## src/rtl/mii_rx_frame_parser_pkg.sv

```systemverilog
// Shared constants for the MII receive path: FSM encoding, CRC-32 constants,
// error-flag bit positions and the preamble/SFD nibble values.
package mii_rx_pkg;

    typedef logic [1:0] state_t;

    localparam state_t ST_IDLE     = 2'd0;
    localparam state_t ST_PREAMBLE = 2'd1;
    localparam state_t ST_DATA     = 2'd2;
    localparam state_t ST_DROP     = 2'd3;

    localparam logic [31:0] CRC_POLY    = 32'hEDB88320;
    localparam logic [31:0] CRC_INIT    = 32'hFFFFFFFF;
    localparam logic [31:0] CRC_RESIDUE = 32'hDEBB20E3;

    localparam int ERR_CRC  = 0;
    localparam int ERR_RXER = 1;
    localparam int ERR_ODD  = 2;
    localparam int ERR_LEN  = 3;

    localparam logic [3:0] PRE_NIB = 4'h5;
    localparam logic [3:0] SFD_NIB = 4'hD;

    localparam logic [10:0] LEN_SAT = 11'h7FF;

endpackage

```

## src/rtl/mii_rx_frame_parser_if.sv

```systemverilog
// MII receive nibble bus (PHY -> MAC) and the parsed byte stream plus
// per-frame status produced by the frame parser.
interface mii_rx_if;
    logic       mac_mii_rxdv;
    logic       mac_mii_rxer;
    logic [3:0] mac_mii_rxd;

    modport master (output mac_mii_rxdv, output mac_mii_rxer, output mac_mii_rxd);
    modport slave  (input  mac_mii_rxdv, input  mac_mii_rxer, input  mac_mii_rxd);
endinterface

interface rx_stream_if;
    logic        rx_tvalid;
    logic [7:0]  rx_tdata;
    logic        rx_tlast;
    logic        rx_tuser;
    logic        frame_done;
    logic        frame_good;
    logic [3:0]  err_flags;
    logic [10:0] frame_len;

    modport master (output rx_tvalid, output rx_tdata, output rx_tlast, output rx_tuser,
                    output frame_done, output frame_good, output err_flags, output frame_len);
    modport slave  (input  rx_tvalid, input  rx_tdata, input  rx_tlast, input  rx_tuser,
                    input  frame_done, input  frame_good, input  err_flags, input  frame_len);
endinterface

```

## src/rtl/mii_rx_frame_parser_crc32.sv

```systemverilog
// Combinational byte-wide step of the reflected Ethernet CRC-32, built as an
// eight-stage chain of single-bit LFSR shifts.
module eth_crc32_d8
    import mii_rx_pkg::*;
(
    input  logic [31:0] crc,
    input  logic [7:0]  data,
    output logic [31:0] crc_next
);

    logic [31:0] stage [9];

    assign stage[0] = crc ^ {24'd0, data};

    generate
        for (genvar gi = 0; gi < 8; gi++) begin : g_bit
            assign stage[gi+1] = stage[gi][0] ? ((stage[gi] >> 1) ^ CRC_POLY)
                                              : (stage[gi] >> 1);
        end
    endgenerate

    assign crc_next = stage[8];

endmodule

```

## src/rtl/mii_rx_frame_parser.sv

```systemverilog
// MII receive frame parser: preamble/SFD detection, nibble-to-byte packing,
// CRC/length checking, optional FCS stripping via a byte delay line.
module mii_rx_frame_parser
    import mii_rx_pkg::*;
#(
    parameter int MIN_LEN   = 64,
    parameter int MAX_LEN   = 1518,
    parameter int STRIP_FCS = 1
) (
    input  logic         mac_mii_rxc,
    input  logic         rstn,
    mii_rx_if.slave      mii,
    rx_stream_if.master  rx
);

    // Holding back four extra bytes lets the FCS be dropped once rxdv falls.
    localparam int          DEPTH   = (STRIP_FCS != 0) ? 5 : 1;
    localparam logic [2:0]  DEPTH_F = 3'(DEPTH);
    localparam logic [10:0] MIN_L   = 11'(MIN_LEN);
    localparam logic [10:0] MAX_L   = 11'(MAX_LEN);

    state_t      state_reg;
    logic        phase_reg;
    logic [3:0]  low_nib_reg;
    logic [31:0] crc_reg;
    logic [31:0] crc_next;
    logic [10:0] len_reg;
    logic        rxer_reg;
    logic [7:0]  dl_reg [DEPTH];
    logic [2:0]  fill_reg;

    logic        tvalid_reg;
    logic [7:0]  tdata_reg;
    logic        tlast_reg;
    logic        tuser_reg;
    logic        done_reg;
    logic        good_reg;
    logic [3:0]  err_reg;
    logic [10:0] flen_reg;

    logic [7:0]  byte_now;
    logic        push;
    logic        line_full;
    logic [3:0]  err_next;

    assign byte_now  = {mii.mac_mii_rxd, low_nib_reg};
    assign push      = (state_reg == ST_DATA) && mii.mac_mii_rxdv && phase_reg;
    assign line_full = (fill_reg == DEPTH_F);

    eth_crc32_d8 u_crc (
        .crc      (crc_reg),
        .data     (byte_now),
        .crc_next (crc_next)
    );

    // Status as it will be reported if this edge turns out to be end of frame.
    always_comb begin
        err_next           = '0;
        err_next[ERR_LEN]  = (len_reg < MIN_L) || (len_reg > MAX_L) || !line_full;
        err_next[ERR_ODD]  = phase_reg;
        err_next[ERR_RXER] = rxer_reg | mii.mac_mii_rxer;
        err_next[ERR_CRC]  = (crc_reg != CRC_RESIDUE);
    end

    always_ff @(posedge mac_mii_rxc) begin
        if (!rstn) begin
            for (int i = 0; i < DEPTH; i++) dl_reg[i] <= '0;
        end else if (push) begin
            for (int i = DEPTH - 1; i > 0; i--) dl_reg[i] <= dl_reg[i-1];
            dl_reg[0] <= byte_now;
        end
    end

    always_ff @(posedge mac_mii_rxc) begin
        if (!rstn) begin
            state_reg   <= ST_IDLE;
            phase_reg   <= 1'b0;
            low_nib_reg <= '0;
            crc_reg     <= CRC_INIT;
            len_reg     <= '0;
            rxer_reg    <= 1'b0;
            fill_reg    <= '0;
            tvalid_reg  <= 1'b0;
            tdata_reg   <= '0;
            tlast_reg   <= 1'b0;
            tuser_reg   <= 1'b0;
            done_reg    <= 1'b0;
            good_reg    <= 1'b0;
            err_reg     <= '0;
            flen_reg    <= '0;
        end else begin
            tvalid_reg <= 1'b0;
            tdata_reg  <= '0;
            tlast_reg  <= 1'b0;
            tuser_reg  <= 1'b0;
            done_reg   <= 1'b0;
            good_reg   <= 1'b0;
            err_reg    <= '0;
            flen_reg   <= '0;

            case (state_reg)
                ST_IDLE: begin
                    if (mii.mac_mii_rxdv)
                        state_reg <= (mii.mac_mii_rxd == PRE_NIB) ? ST_PREAMBLE : ST_DROP;
                end

                ST_PREAMBLE: begin
                    if (!mii.mac_mii_rxdv) begin
                        state_reg <= ST_IDLE;
                    end else if (mii.mac_mii_rxd == SFD_NIB) begin
                        state_reg <= ST_DATA;
                        phase_reg <= 1'b0;
                        crc_reg   <= CRC_INIT;
                        len_reg   <= '0;
                        rxer_reg  <= 1'b0;
                        fill_reg  <= '0;
                    end else if (mii.mac_mii_rxd != PRE_NIB) begin
                        state_reg <= ST_DROP;
                    end
                end

                ST_DROP: begin
                    if (!mii.mac_mii_rxdv) state_reg <= ST_IDLE;
                end

                ST_DATA: begin
                    if (!mii.mac_mii_rxdv) begin
                        state_reg <= ST_IDLE;
                        done_reg  <= 1'b1;
                        good_reg  <= (err_next == 4'd0);
                        err_reg   <= err_next;
                        flen_reg  <= len_reg;
                        fill_reg  <= '0;
                        phase_reg <= 1'b0;
                        if (line_full) begin
                            tvalid_reg <= 1'b1;
                            tdata_reg  <= dl_reg[DEPTH-1];
                            tlast_reg  <= 1'b1;
                            tuser_reg  <= |err_next;
                        end
                    end else begin
                        if (mii.mac_mii_rxer) rxer_reg <= 1'b1;
                        phase_reg <= ~phase_reg;
                        if (!phase_reg) begin
                            low_nib_reg <= mii.mac_mii_rxd;
                        end else begin
                            crc_reg <= crc_next;
                            if (len_reg != LEN_SAT) len_reg <= len_reg + 11'd1;
                            if (line_full) begin
                                tvalid_reg <= 1'b1;
                                tdata_reg  <= dl_reg[DEPTH-1];
                            end else begin
                                fill_reg <= fill_reg + 3'd1;
                            end
                        end
                    end
                end

                default: state_reg <= ST_IDLE;
            endcase
        end
    end

    assign rx.rx_tvalid  = tvalid_reg;
    assign rx.rx_tdata   = tdata_reg;
    assign rx.rx_tlast   = tlast_reg;
    assign rx.rx_tuser   = tuser_reg;
    assign rx.frame_done = done_reg;
    assign rx.frame_good = good_reg;
    assign rx.err_flags  = err_reg;
    assign rx.frame_len  = flen_reg;

endmodule
```

## src/flat_wrapper.sv

```systemverilog
// flat-port wrapper written by rule: the top's interface ports become plain ports
module mii_rx_frame_parser_flat import mii_rx_pkg::*;
#(
    parameter int MIN_LEN   = 64,
    parameter int MAX_LEN   = 1518,
    parameter int STRIP_FCS = 1
)
  (mac_mii_rxc, rstn, mii_mac_mii_rxdv, mii_mac_mii_rxer, mii_mac_mii_rxd, rx_rx_tvalid, rx_rx_tdata, rx_rx_tlast, rx_rx_tuser, rx_frame_done, rx_frame_good, rx_err_flags, rx_frame_len);
  mii_rx_if mii_i ();
  rx_stream_if rx_i ();
  input  logic mac_mii_rxc;
  input  logic rstn;
  input wire logic [$bits(mii_i.mac_mii_rxdv)-1:0] mii_mac_mii_rxdv;
  input wire logic [$bits(mii_i.mac_mii_rxer)-1:0] mii_mac_mii_rxer;
  input wire logic [$bits(mii_i.mac_mii_rxd)-1:0] mii_mac_mii_rxd;
  output wire logic [$bits(rx_i.rx_tvalid)-1:0] rx_rx_tvalid;
  output wire logic [$bits(rx_i.rx_tdata)-1:0] rx_rx_tdata;
  output wire logic [$bits(rx_i.rx_tlast)-1:0] rx_rx_tlast;
  output wire logic [$bits(rx_i.rx_tuser)-1:0] rx_rx_tuser;
  output wire logic [$bits(rx_i.frame_done)-1:0] rx_frame_done;
  output wire logic [$bits(rx_i.frame_good)-1:0] rx_frame_good;
  output wire logic [$bits(rx_i.err_flags)-1:0] rx_err_flags;
  output wire logic [$bits(rx_i.frame_len)-1:0] rx_frame_len;
  assign mii_i.mac_mii_rxdv = mii_mac_mii_rxdv;
  assign mii_i.mac_mii_rxer = mii_mac_mii_rxer;
  assign mii_i.mac_mii_rxd = mii_mac_mii_rxd;
  assign rx_rx_tvalid = rx_i.rx_tvalid;
  assign rx_rx_tdata = rx_i.rx_tdata;
  assign rx_rx_tlast = rx_i.rx_tlast;
  assign rx_rx_tuser = rx_i.rx_tuser;
  assign rx_frame_done = rx_i.frame_done;
  assign rx_frame_good = rx_i.frame_good;
  assign rx_err_flags = rx_i.err_flags;
  assign rx_frame_len = rx_i.frame_len;
  mii_rx_frame_parser #(.MIN_LEN(MIN_LEN), .MAX_LEN(MAX_LEN), .STRIP_FCS(STRIP_FCS)) u_core (.mac_mii_rxc(mac_mii_rxc), .rstn(rstn), .mii(mii_i), .rx(rx_i));
endmodule
```

## config.mk

```make
export PLATFORM = asap7
export DESIGN_NAME = mii_rx_frame_parser_flat
export DESIGN_NICKNAME = d
export VERILOG_FILES = /design/src/rtl/mii_rx_frame_parser_pkg.sv /design/src/rtl/mii_rx_frame_parser_if.sv /design/src/rtl/mii_rx_frame_parser_crc32.sv /design/src/rtl/mii_rx_frame_parser.sv /design/src/flat_wrapper.sv
export SDC_FILE = /design/constraint.sdc
export NUM_CORES = 1
export LEC_CHECK = 0
export BUFFER_PORTS_ARGS = -buffer_cell BUFx2_ASAP7_75t_R
export CAP_MARGIN = 20
export CORE_MARGIN = 0.5
export CORE_UTILIZATION = 57
export CORNER = WC
export CTS_BUF_LIST = BUFx8_ASAP7_75t_R
export CTS_CLUSTER_SIZE = 30
export DETAILED_ROUTE_END_ITERATION = 16
export PLACE_DENSITY = 0.92
export SLEW_MARGIN = 20
export SYNTH_ARGS = -nofsm -noshare
export SYNTH_HDL_FRONTEND = slang
export SYNTH_HIERARCHICAL = 1
export SYNTH_MINIMUM_KEEP_SIZE = 0
export SYNTH_SLANG_ARGS = --single-unit
```

## constraint.sdc

```tcl
# times in ps, capacitances in fF
create_clock -name mac_mii_rxc -period 475 [get_ports mac_mii_rxc]
set_input_delay 47.5 -clock mac_mii_rxc [delete_from_list [all_inputs] [get_ports mac_mii_rxc]]
set_output_delay 47.5 -clock mac_mii_rxc [all_outputs]
set_load 1 [all_outputs]
```

* Yosys cells after proc, flatten, opt, wreduce, memory -nomap -nowiden
Memory sizes are Yosys's and may differ from the RTL's. Cells that the tools add are included.
Cells by class: add/sub/neg operators 2, $lt $le $gt $ge 2, equality and inequality tests 20, mux-type cells 55, bitwise logic cells 19, reduce and logical (&&, ||, !) cells 20
Operator list (count):
- $mux 32 | 12
- $not 13->14 | 8
- $mux 8 | 8
- $pmux 32 s2 | 1
- $mux 11 | 5
- $ne 32x32->1 const B | 1
- $xor 32x8->32 | 1
- $pmux 11 s2 | 1
- $mux 3 | 5
- $reduce_and 5->1 | 3
- $mux 1 | 13
- $mux 2 | 6
- $ne 2x2->1 const B | 6
- $add 11x1->11 const B | 1
- $gt 11x11->1 const B | 1
- $lt 11x7->1 const B | 1
- $ne 11x11->1 const B | 1
- $reduce_and 3->1 | 3
- $reduce_or 4->1 | 2
- $or 1x1->1 | 6
- $pmux 2 s3 | 1
- $pmux 3 s2 | 1
- $reduce_and 6->1 | 1
- $eq 2x2->1 const B | 2
- other kinds (21) | 28
Storage, ports and cells: bits in registers 82, memory bits (writable) 40, input port bits 8, output and inout port bits 28, logic and storage cells 134, memories kept 1
Memory list:
- u_core.dl_reg | words 5, bits a word 8, read ports 5, clocked after Yosys merged registers in 0, write ports 5, line mii_rx_frame_parser.sv:29 | logic [7:0] dl_reg [DEPTH];

* Depth between registers and ports, before layout
Gate-level depths: netlist (run 1).
word-level depth 20, mapped depth 8, gate-level depth less buffers 8

* Hierarchy
Netlist (run 1), hierarchy kept.
By module, submodules not included:
- mii_rx_frame_parser | instances 1, cells each 633, area an instance 77.084 sq um, seq. area each 35.575 sq um
- eth_crc32_d8 | instances 1, cells each 72, area an instance 11.533 sq um, seq. area each 0.000 sq um

* Worst setup path after synthesis (run 1)
OpenSTA, ideal clock, no wires.
kind reg-to-reg, start register u_core.low_nib_reg[3], end register u_core.crc_reg[19], library setup time 28.6 ps, arrival 438.5 ps, data required time 446.4 ps, setup slack 7.9 ps, stages on the path, launching flop included 9, path buffers 0, period minus slack after synthesis 467.1 ps, cell sequence DFFHQNx1 -> INVx1 -> XNOR2x2 -> XNOR2x2 -> XNOR2x2 -> XOR2x2 -> XNOR2x1 -> OR3x1 -> AO21x1
On the way: cells in the longest elaborated chain, start to end 15
RTL lines:
- start, declared | line mii_rx_frame_parser.sv:24 | logic [3:0] low_nib_reg;
- start signal, assigned | line mii_rx_frame_parser.sv:145 | low_nib_reg <= mii.mac_mii_rxd;
- $xor 32x8->32 (*) | line mii_rx_frame_parser_crc32.sv:13 | assign stage[0] = crc ^ {24'd0, data};
- $mux 32 (*) (5 in series) | line mii_rx_frame_parser_crc32.sv:17 | assign stage[gi+1] = stage[gi][0] ? ((stage[gi] >> 1) ^ CRC_POLY)
- $not 13->14 (no source line)
- $mux 32 (*) | line mii_rx_frame_parser_crc32.sv:17
- $not 13->14 (no source line)
- $mux 32 (*) | line mii_rx_frame_parser_crc32.sv:17
- $not 13->14 (no source line)
- $mux 32 (*) | line mii_rx_frame_parser_crc32.sv:17
- named net u_core.crc_next[19] | line mii_rx_frame_parser.sv:26 | logic [31:0] crc_next;
- $mux 32 (*) | line mii_rx_frame_parser.sv:144 | if (!phase_reg) begin
- $mux 32 (*) | line mii_rx_frame_parser.sv:127 | if (!mii.mac_mii_rxdv) begin
- $pmux 32 s2 (*) | line mii_rx_frame_parser.sv:101 | case (state_reg)
- end signal, assigned | line mii_rx_frame_parser.sv:147 | crc_reg <= crc_next;
- end, declared | line mii_rx_frame_parser.sv:25 | logic [31:0] crc_reg;
The timed path passes the listed nets; every way through them passes the cells marked *. The select of a mux whose other input is x is not followed. A chain may end at the register's enable or synchronous reset.

* Final worst setup path (run 1)
start register u_core.low_nib_reg[0], end register u_core.crc_reg[26]
On the way: cells in the longest elaborated chain, start to end 13
RTL lines (line):
- $xor 32x8->32 (*) | mii_rx_frame_parser_crc32.sv:13
- $mux 32 (*) (7 in series) | mii_rx_frame_parser_crc32.sv:17
- $not 13->14 (no source line)
- $mux 32 (*) | mii_rx_frame_parser_crc32.sv:17
- named net u_core.crc_next[26] | mii_rx_frame_parser.sv:26
- $mux 32 (*) | mii_rx_frame_parser.sv:144
- $mux 32 (*) | mii_rx_frame_parser.sv:127
- $pmux 32 s2 (*) | mii_rx_frame_parser.sv:101
Marked as above.

==> results of run 1 <==
[critical path, cell delays in order, from the launching register on]
cell and delay, ps:
DFFHQNx1 90, INVx2 24, XNOR2x1 45, XNOR2x2 68, BUFx3 38, XOR2x2 57
XNOR2x2 56, OR3x1 44, AO21x1 36
[cell usage after synthesis, drive strengths merged (3+ instances only)]
cell	count
DFFHQN	122
INV	119
BUF	87
OR3	72
XNOR2	64
OA211	49
NAND2	47
AO21	42
AND2	19
NOR2	15
OR4	11
OR5	9
AOI21	8
XOR2	7
AND3	6
AND4	5
OA21	4
OAI21	4
OR2	4
AND5	3
AO221	3
[stage by stage]
step | setup slack (ps) | power (mW) | hold slack [ps] | util [%]
floorplan | 7.90 | 0.302 | 64.8 | -
global placement | 18.0 | 0.306 | 84.2 | 57.5
detailed placement | 7.45 | 0.307 | 84.6 | 57.5
CTS | 3.76 | 0.513 | 0.838 | 60.4
global route | 2.06 | 0.523 | 5.30 | 60.7
finish | 8.79 | 0.513 | 9.00 | 60.7
[routing by layer]
| layer | wire length [µm] | vias to the layer above | global-route usage, % | part of all wire, % |
|---|---|---|---|---|
| M7 | 0 | - | 0 | 0 |
| M5 | 26 | 2 | 2.63 | 1.8 |
| M3 | 747 | 404 | 20.7 | 51 |
| M2 | 505 | 3029 | 22.4 | 35 |
| M4 | 176 | 36 | 3.10 | 12 |
| M6 | 0 | 0 | 0 | 0 |
| M1 | - | 2214 | - | - |
[power groups by stage]
stage               clock network (mW)  logic, mW  registers (mW)
floorplan                            0     0.0502           0.252
global placement                     0     0.0541           0.252
detailed placement                   0     0.0550           0.252
CTS                              0.213     0.0556           0.244
global route                     0.221     0.0584           0.244
finish                           0.212     0.0566           0.244
[what timing repair did]
item | CTS | global route
setup buffers | 0 | 3
pin swaps | 0 | 2
setup endpoints to repair | 1 | 3
hold buffers | 0 | 2
gates resized for setup | 2 | 2
hold endpoints to repair | 0 | 2
[final cells by class]
type	instances	area share, %
Inverter	119	5.64
Clock buffer	20	3.74
Multi-Input combinational cell	377	44.1
Clock inverter	12	0.966
Tap cell	92	2.87
Sequential cell	122	38.0
Timing Repair Buffer	59	4.71
[logic make-up after synthesis]
logic type | Yosys count | share of synthesized area, %
AOI/OAI and AO/OA | 114 | 13.8
xor gates and xnor gates | 71 | 12.9
buffers and inverters | 206 | 13.3
and+or+nand+nor | 192 | 19.7
DFF | 122 | 40.1
[path summary, 6_finish.rpt]
path / from / end / slack, ps
setup / recovery: u_core/low_nib_reg[0] / u_core/crc_reg[26] / 9
setup reg to reg: u_core/low_nib_reg[0] / u_core/crc_reg[26] / 9
hold / removal: mii_mac_mii_rxdv / u_core/state_reg[0] / 9
hold reg to reg: u_core/dl_reg[0][36] / u_core/rx.rx_tdata[4] / 80
==> flow_metrics.tcl, run 1 <==
set metrics [dict create \
    run_status "finished, final reports clean" \
    hold_viol 0 \
    die-area_um2 181 \
    placed_cell_area_um2 88.7 \
    setup-tns-final_ps 0 \
    endpoint_kind "flop" \
    synth_warnings 35 \
    holdPathStages 2 \
    synth_ff_type "DFFHQNx1" \
    yosys.area.top_type "DFFHQNx1" \
    arrival_ps 547 \
    via_count 5685 \
    drc 0 \
    synth.area.top_cells "DFFHQNx1 (40%), XNOR2x2 (10%), OR3x1 (7.1%)" \
    p_leak_nw 1200 \
    worst_pin_slew_ps 187 \
    layout-drive-gt1-share_pct 33.7 \
    viasPerCell 7.10 \
    num_io_pins 36 \
    grt_pass1_vias 5062 \
    post-route-min-period_ps 466 \
    grt_usage_pct 10.1 \
    final_cell_mix "DFFHQNx1 (122), INVx1 (116), OR3x1 (72), XNOR2x2 (58), BUFx2 (54)" \
    cts_root_buf "BUFx8" \
    wirelength_mm 1.46 \
    cts_tree "built" \
    drv_slew 0 \
    syn_avg_cell_area_um2 0.126 \
    mappedNetlistNets 713 \
    fp.coreArea_um2 154 \
    numCtsBuffers 17 \
    syn_area_um2 88.6 \
    clock_power_share_pct 41.4 \
    p_comb_share_pct 11.0 \
    cts_max_level 4 \
    synth_seq_cells 122 \
    multi_input_area_um2 41.2 \
    finClkSkew_ps 6.32 \
    seq_area_um2 35.6 \
    switchingPower_mw 0.119 \
    antenna_cells 0 \
    grt_max_degree 61 \
    p_per_area_mw_per_mm2 5480 \
    swShare_pct 23.3 \
    ant_nets 0 \
    slew_headroom_pct 41.5 \
    required_ps 556 \
    synth_cell_types 33 \
    peakVddDrop_v 0.00186 \
    ys_seq_area_share_pct 40.1 \
    cts.sinks 122 \
    gp_congestion 0.555 \
    grt_pass1_wl_mm 2.34 \
    die_height_um 13.5 \
    async_flop_share_pct 0 \
    hpwl_um 985 \
    largest_reg_flops 40 \
    routedWlPerCell_um 1.82 \
    max_freq_mhz 2140 \
    start_kind "flop" \
    critPathKind "reg -> reg" \
    port_buffers 35 \
    grt_overflow 0 \
    area_growth_pct 5.58 \
    clk_pin_slew_ps 21 \
    fillCellCount 616 \
    setup_viol 0 \
    reg2reg_depth 8 \
    fin_area_um2 93.6 \
    internal-power_mw 0.392 \
    fin_cells 801 \
    layout_commonest_cell "DFFHQNx1" \
    drt-initial-drc-count 210 \
    synth_top_area_share_pct 40.1 \
    period_share_pct 98.1 \
    placed_cells 764 \
    start_util_pct 57.4 \
    rsz0062_at_grt "false" \
    seq_power_share_pct 47.6 \
    first_pass_iters 4 \
    syn_inst 705 \
    clock_latency_ps 90 \
    fin_nets 704 \
    max-cap-violations 0 \
    worstHoldPathType "in -> reg" \
    die_w_um 13.5 \
    clockBufferDepth 2 \
    rows 46 \
    worstPathMaxFanout 4 \
]
(Power assumes the default switching activity.)
==> run 2: changes to the inputs <==
--- a/config.mk
+++ b/config.mk
@@ -6,15 +6,14 @@
 export NUM_CORES = 1
 export LEC_CHECK = 0
 export BUFFER_PORTS_ARGS = -buffer_cell BUFx2_ASAP7_75t_R
-export CAP_MARGIN = 20
+export CAP_MARGIN = 40
 export CORE_MARGIN = 0.5
-export CORE_UTILIZATION = 57
+export CORE_UTILIZATION = 55
 export CORNER = WC
-export CTS_BUF_LIST = BUFx8_ASAP7_75t_R
+export CTS_BUF_LIST = BUFx4_ASAP7_75t_R BUFx8_ASAP7_75t_R BUFx16f_ASAP7_75t_R
 export CTS_CLUSTER_SIZE = 30
 export DETAILED_ROUTE_END_ITERATION = 16
-export PLACE_DENSITY = 0.92
-export SLEW_MARGIN = 20
+export PLACE_DENSITY = 0.9
 export SYNTH_ARGS = -nofsm -noshare
 export SYNTH_HDL_FRONTEND = slang
 export SYNTH_HIERARCHICAL = 1
==> flow_metrics.tcl, run 2 (synthesized netlist as in run 1, its figures left out) <==
set metrics [dict create \
    run_status "complete, but fails checks" \
    violations "setup timing" \
    layout_setup_ws_ps -1.76 \
    layout-drive-gt1-share_pct 35.9 \
    layout_commonest_cell "DFFHQNx1" \
    required_ps 617 \
    cts_max_level 4 \
    grt_util_m2_pct 22.8 \
    grt_overflow 0 \
    grt_pass1_wl_mm 2.49 \
    finClkSkew_ps 15.6 \
    max-cap-violations 0 \
    setup_viol 1 \
    routedWlPerCell_um 1.91 \
    fin_cells 820 \
    p_leak_nw 1300 \
    globalRoutem3Util_pct 20.1 \
    die_w_um 13.7 \
    period_share_pct 100 \
    max_freq_mhz 2100 \
    holdPathStages 4 \
    clock_latency_ps 161 \
    min_from "mii_mac_mii_rxd[0]" \
    worstHoldEndpoint "u_core/low_nib_reg[0]" \
    worst_pin_slew_ps 187 \
    wirelength_mm 1.57 \
    arrival_ps 619 \
    placed_cells 765 \
    final_cell_mix "DFFHQNx1 (122), INVx1 (113), BUFx2 (73), OR3x1 (72), XNOR2x2 (58)" \
    slew_headroom_pct 41.7 \
    largest_reg_flops 40 \
    p_per_area_mw_per_mm2 6770 \
    die_height_um 13.7 \
    area_growth_pct 10.5 \
    cts_tree "built" \
    fp.coreArea_um2 157 \
    hpwl_mm 1.00 \
    reg2reg_depth 8 \
    worstPathMaxFanout 4 \
    reg2reg_setup_slack_ps -2 \
    clockBufferDepth 2 \
    grt_usage_pct 10.1 \
    antenna_cells 0 \
    die-area_um2 187 \
    post-route-min-period_ps 477 \
    worstHoldPathType "in -> reg" \
    port_buffers 35 \
    first_pass_iters 5 \
    num_io_pins 36 \
    fin_nets 723 \
    viasPerCell 7.11 \
    gp_congestion 0.556 \
    start_util_pct 56.5 \
    drv_slew 0 \
    reg2reg_from "u_core/crc_reg[6]" \
    ant_nets 0 \
    r2r_end "u_core/crc_reg[19]" \
    drc 0 \
    drt-initial-drc-count 202 \
    cts.sinks 122 \
    grt_max_degree 61 \
    grt_pass1_vias 5267 \
    endpoint_kind "flop" \
    via_count 5833 \
    hold_viol 0 \
    numCtsBuffers 17 \
    grt.busiest_layer "M2" \
    post-place-ws_ps 5.78 \
    start_kind "flop" \
    grtUsagem4_pct 3.25 \
    critPathKind "reg -> reg" \
    cts_root_buf "BUFx4" \
    peakVddDrop_v 0.00259 \
    rows 46 \
    clk_pin_slew_ps 21 \
]
## run 2: cell types whose count changed in the layout (fill, tap and decap cells not counted), sizes merged
cell / before / now
BUF: 79 / 99
INV: 131 / 130
## run 2: metal layers
layer  share of wire, %  wire length, µm  vias to the layer above
M7                    0                0                        -
M6                    0                0                        0
M5                  2.9               45                        0
M4                   11              178                       54
M3                   50              785                      456
M2                   36              556                     3072
M1                    -                -                     2251
## run 2: how the worst max path moves through the flow
stage	start	depth (start not counted)	to	slack, ps
2_1_floorplan	u_core/low_nib_reg[3]	8	u_core/crc_reg[19]	8
3_3_place_gp	u_core/low_nib_reg[0]	8	u_core/crc_reg[26]	18
3_5_place_dp	u_core/low_nib_reg[0]	8	u_core/crc_reg[26]	6
4_1_cts	u_core/crc_reg[0]	8	u_core/crc_reg[26]	0.4
5_1_grt	u_core/crc_reg[6]	8	u_core/crc_reg[19]	-5
6_report	u_core/crc_reg[6]	8	u_core/crc_reg[19]	-2
## run 2: cell type report
cell class,count,area [µm²]
multi-input combinational,377,41.2
tap,92,2.68
clock inverter,11,0.933
fill,627,59.0
sequential,122,35.6
inverter,119,5.29
clock buffer,21,6.37
timing repair buffer,78,5.82
## run 2: stage by stage
step                hold WS, ps  utilization [%]  instance area [µm²]  power [mW]  TNS [ps]
finish                     3.76             62.4                 97.9       0.663     -1.76
global route              0.102             62.4                 97.9       0.675     -8.83
CTS                        1.95             62.1                 97.5       0.662         0
detailed placement         84.5             56.6                 88.8       0.307         0
global placement           84.3             56.6                 88.8       0.306         0
floorplan                  64.8                -                 88.6       0.302         0
## run 2: where the power goes
part / switching (mW) / leakage (nW) / internal [mW]
logic: 0.0259 / 808 / 0.0323
registers: 0.00120 / 334 / 0.243
clock network: 0.118 / 154 / 0.241
total: 0.145 / 1300 / 0.516
## run 2: critical path: stages, from the launching register on
cell and delay (ps):
DFFHQNx1 91, INVx2 25, XNOR2x1 44, XNOR2x2 70
XNOR2x1 48, XNOR2x2 73, XNOR2x1 32, OR3x1 42
AO21x1 33
## run 2: timing repair
| action | 4_1_cts | 5_1_grt |
|---|---|---|
| setup buffers | 1 | 5 |
| pin swaps | 0 | 2 |
| hold buffers | 17 | 0 |
| gates resized for setup | 3 | 4 |
| hold endpoints to repair | 29 | 0 |
| endpoints found under the setup margin | 4 | 7 |
==> run 3: changes to the inputs <==
--- a/config.mk
+++ b/config.mk
@@ -8,12 +8,12 @@
 export BUFFER_PORTS_ARGS = -buffer_cell BUFx2_ASAP7_75t_R
 export CAP_MARGIN = 40
 export CORE_MARGIN = 0.5
-export CORE_UTILIZATION = 55
+export CORE_UTILIZATION = 57
 export CORNER = WC
-export CTS_BUF_LIST = BUFx4_ASAP7_75t_R BUFx8_ASAP7_75t_R BUFx16f_ASAP7_75t_R
+export CTS_BUF_LIST = BUFx2_ASAP7_75t_R BUFx4_ASAP7_75t_R BUFx8_ASAP7_75t_R
 export CTS_CLUSTER_SIZE = 30
 export DETAILED_ROUTE_END_ITERATION = 16
-export PLACE_DENSITY = 0.9
+export PLACE_DENSITY = 0.92
 export SYNTH_ARGS = -nofsm -noshare
 export SYNTH_HDL_FRONTEND = slang
 export SYNTH_HIERARCHICAL = 1
==> flow_metrics.tcl, run 3 (synthesized netlist as in run 1, its figures left out) <==
set metrics [dict create \
    post-route-min-period_ps 470 \
    fp.coreArea_um2 154 \
    whs_ps 10.3 \
    max_freq_mhz 2130 \
    seq_area_um2 35.6 \
    rows 46 \
    ant_nets 0 \
    start_kind "flop" \
    fin_nets 712 \
    fillCellCount 630 \
    viasPerCell 7.13 \
    largest_reg_flops 40 \
    fin_cells 809 \
    required_ps 579 \
    arrival_ps 574 \
    placed_cell_area_um2 88.7 \
    drc 0 \
    clk_pin_slew_ps 23 \
    die_w_um 13.5 \
    grt_pass1_wl_mm 2.35 \
    start_util_pct 57.4 \
    wirelength_mm 1.47 \
    grt_overflow 0 \
    die_height_um 13.5 \
    cts_max_level 4 \
    p_leak_nw 1210 \
    placed_cells 764 \
    multi_input_area_um2 41.2 \
    grt_pass1_vias 5088 \
    hold_viol 0 \
    via_count 5767 \
    hpwl_um 985 \
    area_growth_pct 6.22 \
    grt_usage_pct 10.1 \
    worst_pin_slew_ps 187 \
    antenna_cells 0 \
    layout_commonest_cell "DFFHQNx1" \
    layout-drive-gt1-share_pct 34.7 \
    die-area_um2 181 \
    wl_m3_um 765 \
    clockBufferDepth 2 \
    setup_viol 0 \
    fin_area_um2 94.1 \
    grt_max_degree 61 \
    endpoint_kind "flop" \
    power.total_mw 0.514 \
    period_share_pct 99.0 \
    drt-initial-drc-count 154 \
    critPathKind "reg -> reg" \
    cts_root_buf "BUFx4" \
    final_cell_mix "DFFHQNx1 (122), INVx1 (114), OR3x1 (72), BUFx2 (64), XNOR2x2 (58)" \
    numCtsBuffers 17 \
    worstHoldPathType "in -> reg" \
    gp_congestion 0.555 \
    worstPathMaxFanout 4 \
    wl_m4_um 173 \
    wl_m2_um 505 \
    p_per_area_mw_per_mm2 5460 \
    cts.sinks 122 \
    num_io_pins 36 \
    run_status "finished, final reports clean" \
    routedWlPerCell_um 1.82 \
    clock_latency_ps 115 \
    finClkSkew_ps 7.92 \
    rsz0062_at_grt "false" \
    setup-tns-final_ps 0 \
    max-cap-violations 0 \
    slew_headroom_pct 41.7 \
    port_buffers 35 \
    first_pass_iters 4 \
    cts_tree "built" \
    drv_slew 0 \
    peakVddDrop_v 0.00186 \
]
-- run 3: changes by cell type in the layout (fill, tap and decap cells not counted), sizes merged --
cell,previous run,this run
INV,130,129
BUF,99,89
-- run 3: stage by stage --
step                      setup slack, ps  util [%]
final                                4.97      61.0
after global routing                 1.41      61.0
after CTS                            2.02      60.7
after detailed placement             7.45      57.5
after global placement               18.0      57.5
after floorplan                      7.90         -
-- run 3: cell type report --
cell class              instances  area share, %
flip-flops and latches        122           37.8
repair buffers                 67           5.30
clock buffers                  22           3.79
well taps                      92           2.85
multi-input cells             377           43.8
clock inverters                10          0.867
inverters                     119           5.61
-- run 3: timing repair --
action | 4_1_cts | 5_1_grt
hold buffers | 7 | 2
pin swaps | 0 | 2
endpoints found under the hold margin | 10 | 2
setup buffers | 0 | 4
gates resized for setup | 2 | 2
endpoints found under the setup margin | 1 | 3
-- run 3: path summary, 6_finish.rpt --
kind / start / end / slack (ps) / depth (start not counted)
worst max-delay path: u_core/low_nib_reg[0] / u_core/crc_reg[26] / 5 / 8
worst min-delay path: mii_mac_mii_rxdv / u_core/state_reg[0] / 10 / 3
worst max register to register: u_core/low_nib_reg[0] / u_core/crc_reg[26] / 5 / 8
worst min register to register: u_core/dl_reg[0][36] / u_core/rx.rx_tdata[4] / 79 / 1
-- run 3: per-layer routing --
| layer | share of wire (%) | global-route usage (%) | vias to the layer above |
|---|---|---|---|
| M5 | 1.7 | 2.63 | 0 |
| M1 | - | - | 2230 |
| M7 | 0 | 0 | - |
| M4 | 12 | 2.94 | 35 |
| M3 | 52 | 20.9 | 405 |
| M6 | 0 | 0 | 0 |
| M2 | 34 | 22.6 | 3097 |
-- run 3: worst max-delay path, stage by stage (launching register included) --
cell      delay [ps]
DFFHQNx1          90
INVx2             24
XNOR2x1           45
XNOR2x2           68
BUFx3             38
XOR2x2            58
XNOR2x2           56
OR3x1             44
AO21x1            36
-- run 3: report_power, final --
group	switching, mW	internal (mW)
combinational	0.0252	0.0315
clock	0.0931	0.119
sequential	0.00118	0.242
